### src/rtl/w21_col_mac.sv
// Column dot product: streams DEPTH input elements against ROM weights, accumulates a 48-bit signed sum.
// Latency: y_valid rises 2 edges after the edge that accepts the last element.
// Backpressure: x_ready only in RUN, and gaps in x_valid stall the address; the result is held until y_ready.
module w21_col_mac #(
  parameter int DEPTH  = 300,
  parameter int ADDR_W = 9,
  parameter int W_W    = 21,
  parameter int X_W    = 16,
  parameter int ACC_W  = 48
) (
  input  logic              clk,
  input  logic              rst_n,
  input  logic              start,
  input  logic              x_valid,
  input  logic [X_W-1:0]    x_data,
  output logic              x_ready,
  output logic [ADDR_W-1:0] adrs_clm,
  input  logic [W_W-1:0]    w_in,
  output logic              y_valid,
  output logic [ACC_W-1:0]  y_data,
  input  logic              y_ready,
  output logic              busy
);

  typedef enum logic [1:0] {IDLE, RUN, DRAIN, DONE} state_t;

  localparam int P_W = X_W + W_W;
  localparam logic [ADDR_W-1:0] LAST = ADDR_W'(DEPTH - 1);

  state_t                  state, state_nxt;
  logic                    accept;
  logic signed [P_W-1:0]   mult;
  logic signed [P_W-1:0]   prod;
  logic                    prod_vld;
  logic signed [ACC_W-1:0] acc;

  assign accept = x_valid && (state == RUN);
  // Size casts of signed operands sign-extend, giving a full-width signed product.
  assign mult   = P_W'($signed(x_data)) * P_W'($signed(w_in));

  always_ff @(posedge clk or negedge rst_n) begin
    if (!rst_n) state <= IDLE;
    else        state <= state_nxt;
  end

  always_comb begin
    state_nxt = state;
    case (state)
      IDLE:    if (start) state_nxt = RUN;
      RUN:     if (accept && adrs_clm == LAST) state_nxt = DRAIN;
      // Leave only once the last product has been folded into acc.
      DRAIN:   if (!prod_vld) state_nxt = DONE;
      DONE:    if (y_ready) state_nxt = IDLE;
      default: state_nxt = IDLE;
    endcase
  end

  always_comb begin
    x_ready = (state == RUN);
    y_valid = (state == DONE);
    busy    = (state != IDLE);
  end

  always_ff @(posedge clk or negedge rst_n) begin
    if (!rst_n) begin
      adrs_clm <= '0;
      prod     <= '0;
      prod_vld <= 1'b0;
      acc      <= '0;
      y_data   <= '0;
    end else begin
      if (state == IDLE && start) begin
        adrs_clm <= '0;
        acc      <= '0;
      end else begin
        if (accept) adrs_clm <= (adrs_clm == LAST) ? '0 : adrs_clm + ADDR_W'(1);
        if (prod_vld) acc <= acc + ACC_W'(prod);
      end
      prod_vld <= accept;
      if (accept) prod <= mult;
      if (state == DRAIN && !prod_vld) y_data <= acc;
    end
  end

endmodule
### config.mk
export PLATFORM = asap7
export DESIGN_NAME = w21_col_mac
export DESIGN_NICKNAME = d
export VERILOG_FILES = /design/src/rtl/w21_col_mac.sv
export SDC_FILE = /design/constraint.sdc
export NUM_CORES = 1
export LEC_CHECK = 0
export BUFFER_PORTS_ARGS = -buffer_cell BUFx2_ASAP7_75t_R
export CELL_PAD_IN_SITES_DETAIL_PLACEMENT = 2
export CELL_PAD_IN_SITES_GLOBAL_PLACEMENT = 2
export CORE_UTILIZATION = 37
export CORNER = WC
export DETAILED_ROUTE_END_ITERATION = 10
export GPL_ROUTABILITY_DRIVEN = 0
export HOLD_SLACK_MARGIN = 2.0
export PLACE_DENSITY = 0.83
export SLEW_MARGIN = 40
export SYNTH_ARGS = -nofsm -noshare
export SYNTH_HDL_FRONTEND = slang
export SYNTH_SLANG_ARGS = --single-unit
### constraint.sdc
# times in ps, capacitances in fF
create_clock -name clk -period 1470 [get_ports clk]
set_clock_uncertainty 20 [all_clocks]
set_input_delay 294 -clock clk [delete_from_list [all_inputs] [get_ports clk]]
set_output_delay 294 -clock clk [all_outputs]
set_load 1 [all_outputs]
### Word-level counts from Yosys, hierarchy flattened

Cells that the tools add are included.

| word-level totals | value |
|---|---|
| input bits | 42 |
| memories | 0 |
| memory bits (read-only) | 0 |
| latch bits | 0 |
| RAM bits | 0 |
| register bits after elaboration | 145 |

| operators by class | value |
|---|---|
| $lt $le $gt $ge | 0 |
| muxes and demuxes | 10 |
| reduce and logical (&&, ||, !) cells | 10 |
| add/subtract/negate cells | 2 |
| shift-type cells | 0 |
| bitwise operators | 0 |
| multiply operators | 1 |
| equality and inequality tests | 8 |
| div/mod/pow operators | 0 |

Operators by type and width:

| cell | number |
|---|---|
| 48-bit 2-to-1 mux | 2 |
| 48-bit by 37-bit adder with 48-bit output | 1 |
| 16-bit by 21-bit multiplier with 37-bit output | 1 |
| 9-bit 2-to-1 mux | 3 |
| 9-bit by 1-bit adder with 9-bit output (second input constant) | 1 |
| 9-bit equality test (second input constant) | 1 |
| 2-bit 2-to-1 mux | 4 |
| 2-bit case mux with 4 select lines | 1 |
| 2-bit nonzero test | 3 |
| 2-bit equality test (second input constant) | 2 |
| 1-bit logical AND | 4 |
| 2-bit by 1-bit != test with 1-bit output (second input constant) | 2 |
| 2-bit != test (second input constant) | 2 |
| 4-bit AND reduction | 1 |
| 2-bit by 1-bit equality test with 1-bit output (second input constant) | 1 |
| 2-bit logical NOT | 1 |
| 1-bit logical NOT | 1 |

### Longest topological paths before layout

Gate-level depths: netlist (run 1).

| logic depth | value |
|---|---|
| depth after elaboration | 5 |
| mapped depth | 26 |

### Worst setup path after synthesis (run 1)

OpenSTA, ideal clock, no wires.

| timing | value |
|---|---|
| path kind | in2reg |
| from | input port x_data[1] |
| to | register prod[33] |
| arrival time | 1603.4 ps |
| slack | -164.0 ps |
| cell stages on the path | 24 |
| path buffers | 4 |
| cell sequence | BUFx2 -> BUFx2 -> BUFx2 -> AND2x2 -> FAx1 -> INVx1 -> FAx1 -> INVx1 -> AND3x1 -> FAx1 -> XOR2x2 -> FAx1 -> AO21x1 -> OR4x1 -> OR3x1 -> AND4x1 -> OA31x2 -> AO221x1 -> AO31x2 -> AO211x2 -> OA211x2 -> OR2x2 -> OA211x2 -> BUFx6f |

| between the ends | value |
|---|---|
| cells in the longest elaborated chain, start to end | 1 |

RTL lines:

| element | RTL line | RTL |
|---|---|---|
| start: declaration | 15 | `input logic [X_W-1:0] x_data,` |
| 16-bit by 21-bit multiplier with 37-bit output | 39 | `assign mult = P_W'($signed(x_data)) * P_W'($signed(w_in));` |
| end signal: assignment | 80 | `if (accept) prod <= mult;` |
| end: declaration | 33 | `logic signed [P_W-1:0] prod;` |

Every way passes these cells.
A chain may end at the register's enable or synchronous reset.

### Worst setup path in the final report (run 1)

| timing | value |
|---|---|
| from | input port x_data[15] |
| to | register prod[33] |

The elaborated chain is that of the path after synthesis.

==> results of run 1 <==
-- final timing paths --
check | startpoint | depth (start not counted) | end | slack [ps]
worst max-delay path | x_data[15] | 25 | prod[33]$_DFFE_PN0P_ | 46
worst min-delay path | prod[1]$_DFFE_PN0P_ | 1 | prod[1]$_DFFE_PN0P_ | 77
worst max register to register | acc[0]$_DFFE_PN0P_ | 20 | acc[43]$_DFFE_PN0P_ | 415
worst min register to register | prod[1]$_DFFE_PN0P_ | 1 | prod[1]$_DFFE_PN0P_ | 77
max in group asynchronous | rst_n | 5 | prod[26]$_DFFE_PN0P_ | 1053
min in group asynchronous | rst_n | 1 | y_data[42]$_DFFE_PN0P_ | 151
-- repair_timing --
item,CTS,global route
setup buffers,0,6
gates resized for setup,0,20
setup endpoints to repair,0,15
-- synth_stat cells, drive strengths merged, types with 6 or more instances --
cell type  instances
INV              598
AND2             354
FA               304
NAND2            175
BUF              168
DFFASRHQN        145
XNOR2            128
OA21             120
XOR2              98
AND3              83
MAJ               83
NOR2              83
OR3               71
OR2               67
AO21              56
OAI21             48
AOI21             32
OA211             26
OR4               26
AND4              25
AOI211             8
AO221              7
OA31               6
OAI22              6
OR5                6
-- stage by stage --
step                utilization [%]  std cells  setup TNS (ps)  setup slack [ps]  instance area, µm²
global route                   42.3       3400           -65.5             -17.9                 363
detailed placement             41.0       3351           -1348              -103                 352
global placement               40.8       3333            -752             -62.5                 350
CTS                            41.9       3383               0              5.47                 360
floorplan                         -       2902            -442             -81.3                 330
finish                         42.3       3400               0              46.5                 363
-- registers in the layout, indices dropped and copies added (netlist names) --
register and cells:
adrs_clm 9, y_data 48, acc 48, state 2, prod 37, prod_vld 1
-- cells by family after synthesis --
family	synth area share (%)
compound gates	11.8
xor+xnor	11.3
fa+ha+maj	22.7
buf+inv	12.0
flops	17.1
other cells	0.0136
simple gates	25.1
-- cell type report --
| class | count | share of cell area, % |
|---|---|---|
| Inverter | 598 | 7.24 |
| Tie cell | 145 | 1.75 |
| Tap cell | 271 | 2.18 |
| Multi-Input combinational cell | 1846 | 63.0 |
| Sequential cell | 145 | 15.2 |
| Clock buffer | 18 | 1.52 |
| Clock inverter | 14 | 0.583 |
| Timing Repair Buffer | 363 | 8.57 |
-- per-layer routing --
metal	global-route usage, %	part of all wire [%]
M7	0	0
M6	0	0
M5	1.02	0.94
M4	1.09	4.8
M3	20.1	53
M2	22.4	41
-- critical path, delay by kind of cell --
kind | cells | cell delay, ps
adder cells (fa/ha/maj) | 8 | 592
AO/OA/AOI/OAI | 3 | 153
AND/OR/NAND/NOR | 5 | 186
buffers and inverters | 9 | 266
==> impl_metrics.csv, run 1 <==
group,metric,value,unit
floorplan,rows,108,
sta,relSlewSlack,43.6,%
worst_setup_path,crit_slowest_cell,"FAx1",
sta,finalSetupViolCount,0,
final_layout,fillers,5522,
sta,maxSlewViolCount,0,
drt,m2Wirelength,3120,µm
clock_network,cts_tree,"built",
drt,wirelength,7520,µm
final_layout,ff_latch_area,55.0,µm²
drt,wl_m4,363,µm
worst_setup_path,max_stage_delay,122,ps
global_routing,grt_pass1_vias,23500,
worst_setup_path,end_kind,"register",
synthesis,yosysWarnings,1,
synthesis,syn_inst,2758,
placement,dp.final_hpwl,6500,µm
final_layout,multi_input_area,228,µm²
worst_setup_path,criticalPathCategory,"in -> reg",
sta,hold_ws,77.2,ps
sta,finalCritPeriodShare,96.8,%
drt,vias_per_cell,6.66,
clock_network,clock_latency,118,ps
floorplan,core,858,µm²
final_layout,area_growth,12.7,%
run_status,outcome,"complete, no violations",
global_routing,grt_use_total,9.25,%
synthesis,synth_top_area_share,19.3,%
synthesis,synth_area,322,µm²
final_layout,finalNetCount,3462,
sta,layout_min_cycle_time,1424,ps
hold_path,hp-class,"reg -> reg",
floorplan,start_util,37.5,%
clock_network,clockBufferDepth,2,
drt,dr.first_iter.drc_count,481,
clock_network,cts_hold_buf,0,
worst_setup_path,critPathRequiredTime,1547,ps
synthesis,synth_top_area_cell,"FAx1",
sta,worst_pin_slew,181,ps
worst_setup_path,worstSetupStartpointType,"input port",
drt,ant_nets,0,
synthesis,ys_ff_latch,145,
final_layout,most-common-layout-cells,"INVx1 (592), AND2x2 (345), FAx1 (304)",
clock_network,htreeDepth,4,
drt,first_pass_iters,4,
floorplan,fp.dieArea,991,µm²
drt,dr_total_vias,22600,
clock_network,cts_root_buffer,"BUFx8",
synthesis,ys.flop_type,"DFFASRHQNx1",
synthesis,synth_area_leaders,"FAx1 (19%), DFFASRHQNx1 (17%), AND2x2 (9.6%), INVx1 (8.1%), XNOR2x2 (6.2%)",
drt,wl_m3,3970,µm
worst_setup_path,cp.arrival,1500,ps
final_layout,n_antenna_cell,0,
drt,drcViolationCount,0,
floorplan,io_pins,102,
sta,hold_viol_final,0,
drt,wl_per_cell,2.21,µm
clock_network,clkTransAtPathRegs,20,ps
global_routing,grt_max_degree,66,
clock_network,cts.sinks,145,
global_routing,grt_pass1_wl,12200,µm
synthesis,synth_seq_area_share,17.1,%
synthesis,postSynth.asyncResetShare,100,%
global_routing,grt_remaining_overflow,0,
sta,max_freq,702,MHz
final_layout,layout_commonest_cell,"INVx1",
floorplan,die_w,31.5,µm
clock_network,cts_buffers,17,
placement,numPortBuffers,101,
worst_setup_path,critical_path.max_fanout,8,
final_layout,drive_above_1_share,41.4,%
synthesis,ys_types,44,
run,maxCapViolCount,0,
synthesis,syn_area_per_cell,0.117,µm²
floorplan,die_y,31.5,µm
Power of run 1 is left out: the tool's default activity adds up to more than one toggle a clock period on the data nets, which glitch-free logic cannot reach.
==> run 2: changes to the inputs <==
--- a/config.mk
+++ b/config.mk
@@ -8,12 +8,14 @@
 export BUFFER_PORTS_ARGS = -buffer_cell BUFx2_ASAP7_75t_R
 export CELL_PAD_IN_SITES_DETAIL_PLACEMENT = 2
 export CELL_PAD_IN_SITES_GLOBAL_PLACEMENT = 2
+export CORE_MARGIN = 1
 export CORE_UTILIZATION = 37
 export CORNER = WC
 export DETAILED_ROUTE_END_ITERATION = 10
 export GPL_ROUTABILITY_DRIVEN = 0
 export HOLD_SLACK_MARGIN = 2.0
-export PLACE_DENSITY = 0.83
+export PLACE_DENSITY_LB_ADDON = 0.1
+export REMOVE_ABC_BUFFERS = 1
 export SLEW_MARGIN = 40
 export SYNTH_ARGS = -nofsm -noshare
 export SYNTH_HDL_FRONTEND = slang
==> run 2 against run 1 <==
  * Utilization up 0.19 points
  * Register-to-register slack lost 18 ps
  * Final area increased by 0.44%
  * Hold slack better by 4.5 ps
  * Via count is 1.9% lower
  * Sequential share of layout area shrank 0.067 points
  * Global-route usage up 0.17 points
  * Non-clock buffer count rose by 30
  * First-iteration DRC count is 1.0% higher
  * Die area did not move
  * Wire length increased by 0.33%
  * Largest cell class unchanged
  * Count of clock-buffer cells in the layout rose by 4
==> impl_metrics.csv, run 2 (synthesis results as in run 1) <==
group,metric,value,unit
drt,wl_per_cell,2.20,µm
sta,finalCritPeriodShare,97.2,%
final_layout,area_growth,13.2,%
sta,fin_setup_tns,0,ps
clock_network,cts_root_buffer,"BUFx8",
drt,first_pass_iters,4,
global_routing,grt_pass1_vias,23100,
floorplan,start_util,37.5,%
global_routing,grt_remaining_overflow,0,
drt,ant_nets,0,
final_layout,finalInstanceArea,364,µm²
global_routing,grt_use_total,9.42,%
worst_setup_path,critPathRequiredTime,1523,ps
final_layout,drive_above_1_share,41.9,%
placement,place_ws,-90.7,ps
clock_network,clockBufferDepth,2,
drt,dr_total_vias,22200,
sta,hold_viol_final,0,
drt,wl_m4,242,µm
clock_network,cts.sinks,145,
floorplan,rows,108,
drt,wl_m3,4020,µm
final_layout,n_antenna_cell,0,
final_layout,layout_commonest_cell,"INVx1",
run_status,outcome,"complete, no violations",
clock_network,clock_latency,118,ps
sta,relSlewSlack,40.9,%
run,maxCapViolCount,0,
sta,max_freq,700,MHz
worst_setup_path,critical_path.max_fanout,14,
global_routing,m4_usage,0.893,%
clock_network,cts_buffers,17,
hold_path,hp-class,"reg -> reg",
placement,numPortBuffers,101,
global_routing,grt_max_degree,76,
drt,vias_per_cell,6.48,
sta,finalSetupViolCount,0,
drt,dr.first_iter.drc_count,486,
drt,drcViolationCount,0,
floorplan,io_pins,102,
clock_network,cts_hold_buf,0,
global_routing,grt_util_m2,22.4,%
clock_network,clkTransAtPathRegs,19,ps
floorplan,die_y,31.5,µm
final_layout,largest_registers,"acc x48, y_data x48, prod x37",
floorplan,fp.dieArea,991,µm²
final_layout,finalNetCount,3492,
clock_network,htreeDepth,4,
sta,maxSlewViolCount,0,
placement,dp.final_hpwl,6590,µm
final_layout,most-common-layout-cells,"INVx1 (594), AND2x2 (353), FAx1 (304)",
clock_network,cts_tree,"built",
global_routing,grt_busiest_layer,"M2",
placement,place_area,355,µm²
sta,setup_ws,41.5,ps
sta,layout_min_cycle_time,1428,ps
floorplan,die_w,31.5,µm
worst_setup_path,worstSetupStartpointType,"input port",
worst_setup_path,cp.arrival,1481,ps
worst_setup_path,criticalPathCategory,"in -> reg",
floorplan,core,858,µm²
sta,hold_ws,81.7,ps
global_routing,grt.m3_usage,20.8,%
sta,worst_pin_slew,189,ps
drt,wirelength,7550,µm
global_routing,grt_pass1_wl,12200,µm
worst_setup_path,end_kind,"register",
drt,m2Wirelength,3190,µm
[run 2: final timing paths]
check | from | end | slack, ps | cells past startpoint
min | prod[4]$_DFFE_PN0P_ | prod[4]$_DFFE_PN0P_ | 82 | 1
max | x_data[5] | prod[29]$_DFFE_PN0P_ | 42 | 22
min reg2reg | prod[4]$_DFFE_PN0P_ | prod[4]$_DFFE_PN0P_ | 82 | 1
max in group asynchronous | rst_n | prod[13]$_DFFE_PN0P_ | 1100 | 4
max reg2reg | acc[0]$_DFFE_PN0P_ | acc[43]$_DFFE_PN0P_ | 398 | 20
min in group asynchronous | rst_n | y_data[42]$_DFFE_PN0P_ | 147 | 1
[run 2: what timing repair did]
action,CTS,global route
gates resized for setup,0,5
setup endpoints to repair,0,12
hold endpoints to repair,0,0
setup buffers,0,8
[run 2: cell type report]
type	instances	area, µm²
Timing Repair Buffer	393	33.9
Multi-Input combinational cell	1846	228
Clock inverter	10	0.904
Inverter	598	26.2
Tie cell	145	6.34
Clock buffer	22	6.07
Fill cell	5746	494
Tap cell	271	7.90
Sequential cell	145	55.0
[run 2: metrics by stage]
step	instances	utilization [%]
floorplan	2734	-
global placement	3375	41.2
detailed placement	3388	41.4
CTS	3420	42.2
global route	3430	42.4
finish	3430	42.4
[run 2: routing by layer]
layer	share of wire [%]	vias to the layer above
M1	-	8332
M2	42	13200
M3	53	565
M5	1.3	0
M7	0	-
M4	3.2	81
M6	0	0
[run 2: critical path, cell delays in order]
cell,delay [ps]
BUFx2,58
BUFx3,60
AND2x2,38
FAx1,87
XOR2x2,66
XNOR2x2,58
FAx1,108
FAx1,105
INVx1,36
FAx1,68
INVx1,28
FAx1,77
BUFx3,49
XNOR2x2,58
OR3x1,50
INVx1,15
AND3x1,39
AO32x1,39
INVx1,12
OA211x2,52
XNOR2x2,44
OA21x2,29
Power of run 2 is left out for the same reason.
==> run 3: changes to the inputs <==
--- a/config.mk
+++ b/config.mk
@@ -9,7 +9,7 @@
 export CELL_PAD_IN_SITES_DETAIL_PLACEMENT = 2
 export CELL_PAD_IN_SITES_GLOBAL_PLACEMENT = 2
 export CORE_MARGIN = 1
-export CORE_UTILIZATION = 37
+export CORE_UTILIZATION = 45
 export CORNER = WC
 export DETAILED_ROUTE_END_ITERATION = 10
 export GPL_ROUTABILITY_DRIVEN = 0
==> constraint.sdc (replaced) <==
# times in ps, capacitances in fF
create_clock -name clk -period 1780 [get_ports clk]
set_clock_uncertainty 20 [all_clocks]
set_input_delay 356 -clock clk [delete_from_list [all_inputs] [get_ports clk]]
set_output_delay 356 -clock clk [all_outputs]
set_load 1 [all_outputs]
==> run 3 against run 2 <==
  * Die area fell by 17%
  * Critical endpoint is now prod[31]$_DFFE_PN0P_
  * Worst setup slack improved by 140 ps
  * Utilization rose by 6.8 points
==> impl_metrics.csv, run 3 (synthesis results as in run 1) <==
group,metric,value,unit
hold_path,whs_path_depth,1,
clock_network,cts_tree,"built",
floorplan,fp.dieArea,826,µm²
final_layout,most-common-layout-cells,"INVx1 (595), AND2x2 (353), FAx1 (304)",
worst_setup_path,end_kind,"register",
sta,max_freq,625,MHz
drt,wirelength,7700,µm
clock_network,clock_latency,117,ps
worst_setup_path,critical_path.max_fanout,22,
floorplan,core,706,µm²
sta,finalSetupViolCount,0,
final_layout,layout_commonest_cell,"INVx1",
worst_setup_path,criticalPathCategory,"in -> reg",
clock_network,clkTransAtPathRegs,21,ps
sta,finalCritPeriodShare,89.9,%
global_routing,grt_use_total,11.3,%
final_layout,finalInstanceArea,347,µm²
global_routing,grt_remaining_overflow,0,
clock_network,cts_buffers,17,
clock_network,cts_root_buffer,"BUFx8",
drt,dr_total_vias,22200,
hold_path,hp-class,"reg -> reg",
sta,relSlewSlack,44.9,%
sta,layout_min_cycle_time,1600,ps
global_routing,m4_usage,1.24,%
clock_network,clockBufferDepth,2,
final_layout,largest_registers,"acc x48, y_data x48, prod x37",
sta,hold_viol_final,0,
sta,setup_ws,180,ps
final_layout,finalNetCount,3292,
placement,numPortBuffers,101,
hold_path,hp-start,"prod[1]$_DFFE_PN0P_",
worst_setup_path,reg2reg_from,"acc[0]$_DFFE_PN0P_",
floorplan,rows,98,
floorplan,io_pins,102,
worst_setup_path,cp.arrival,1650,ps
floorplan,start_util,45.6,%
sta,maxSlewViolCount,0,
global_routing,grt_max_degree,74,
worst_setup_path,reg2reg_setup_slack,726,ps
run_status,outcome,"complete, no violations",
clock_network,cts_setup_buffers,0,
placement,place_area,336,µm²
placement,dp.final_hpwl,6380,µm
run,maxCapViolCount,0,
drt,vias_per_cell,6.93,
clock_network,htreeDepth,4,
floorplan,die_y,28.7,µm
drt,first_pass_iters,4,
global_routing,grt_busiest_layer,"M2",
final_layout,drive_above_1_share,37.9,%
drt,dr.first_iter.drc_count,404,
worst_setup_path,path_cells,"BUFx2 -> BUFx2 -> AND2x2 -> FAx1 -> INVx1 -> FAx1 -> INVx1 -> AND3x1 -> FAx1 -> XOR2x2 -> FAx1 -> AO21x1 -> OR4x1 -> OR3x1 -> AND4x1 -> OA31x2 -> AO221x1 -> AND4x1 -> AO221x2 -> OAI21x1 -> OR4x1 -> AND3x1",
drt,ant_nets,0,
worst_setup_path,r2r_cells,20,
global_routing,grt_util_m2,26.0,%
sta,rsz0062_at_grt,"no",
worst_setup_path,critPathRequiredTime,1831,ps
global_routing,grt.m3_usage,25.7,%
placement,place_ws,74.3,ps
hold_path,hold_end,"prod[1]$_DFFE_PN0P_",
clock_network,cts_hold_buf,0,
floorplan,die_w,28.7,µm
worst_setup_path,crit_slowest_cell,"FAx1",
global_routing,grt_pass1_vias,22600,
worst_setup_path,max_stage_delay,109,ps
worst_setup_path,path_buf_inv,4,
worst_setup_path,worstSetupStartpointType,"input port",
global_routing,grt_pass1_wl,12100,µm
worst_setup_path,crit_top_cell,"FAx1",
clock_network,cts_resized,0,
drt,drcViolationCount,0,
clock_network,cts.sinks,145,
sta,worst_pin_slew,176,ps
drt,wl_per_cell,2.40,µm
final_layout,n_antenna_cell,0,
worst_setup_path,r2r-end,"acc[43]$_DFFE_PN0P_",
sta,fin_setup_tns,0,ps
final_layout,area_growth,7.99,%
worst_setup_path,critPathTopFamily,"simple AND/OR/NAND/NOR gates",
run 3: cell count changes in the layout (fill, tap and decap cells not counted), sizes merged:
cell | previous run | this run
BUF | 415 | 212
CKINVDC | 0 | 2
run 3: per-stage QoR:
stage          util, %  cells  hold slack [ps]
2_1_floorplan        -   2734             69.7
3_3_place_gp      47.2   3120             76.1
3_5_place_dp      47.6   3145             78.5
4_1_cts           48.7   3176             78.4
5_1_grt           49.2   3204             83.6
6_report          49.2   3204             77.9
run 3: layer usage:
metal / up-vias / wire length (µm)
M7: - / 0
M3: 721 / 4250
M6: 0 / 0
M1: 7932 / -
M4: 99 / 358
M2: 13500 / 2960
M5: 0 / 129
run 3: area by class of cell:
type / instances / area (µm²)
fill: 4952 / 358
timing repair buffer: 193 / 17.4
multi-input combinational: 1846 / 228
tie: 145 / 6.34
sequential: 145 / 55.0
inverter: 598 / 26.2
clock buffer: 19 / 5.69
tap: 246 / 7.17
clock inverter: 12 / 1.63
run 3: worst reg2reg max path, stage by stage, from the launching register on:
cell and delay, ps:
DFFASRHQNx1 116, OR2x2 51, MAJx2 44, MAJx2 46, MAJx2 45, MAJx2 44
INVx1 20, FAx1 38, INVx1 32, FAx1 42, MAJx2 57, OA21x2 42
OR2x2 44, OAI21x1 28, OA21x2 42, OA21x2 34, AO21x1 54, AOI21x1 54
OR5x1 92, NAND2x1 29, AO211x2 44
run 3: how the worst max path moves through the flow:
stage	from	to	cells past startpoint
6_report	x_data[1]	prod[31]$_DFFE_PN0P_	22
5_1_grt	x_data[4]	prod[29]$_DFFE_PN0P_	25
4_1_cts	x_data[4]	prod[29]$_DFFE_PN0P_	25
3_5_place_dp	x_data[1]	prod[31]$_DFFE_PN0P_	22
3_3_place_gp	x_data[1]	prod[32]$_DFFE_PN0P_	23
2_1_floorplan	w_in[2]	prod[27]$_DFFE_PN0P_	20
Power of run 3 is left out for the same reason.
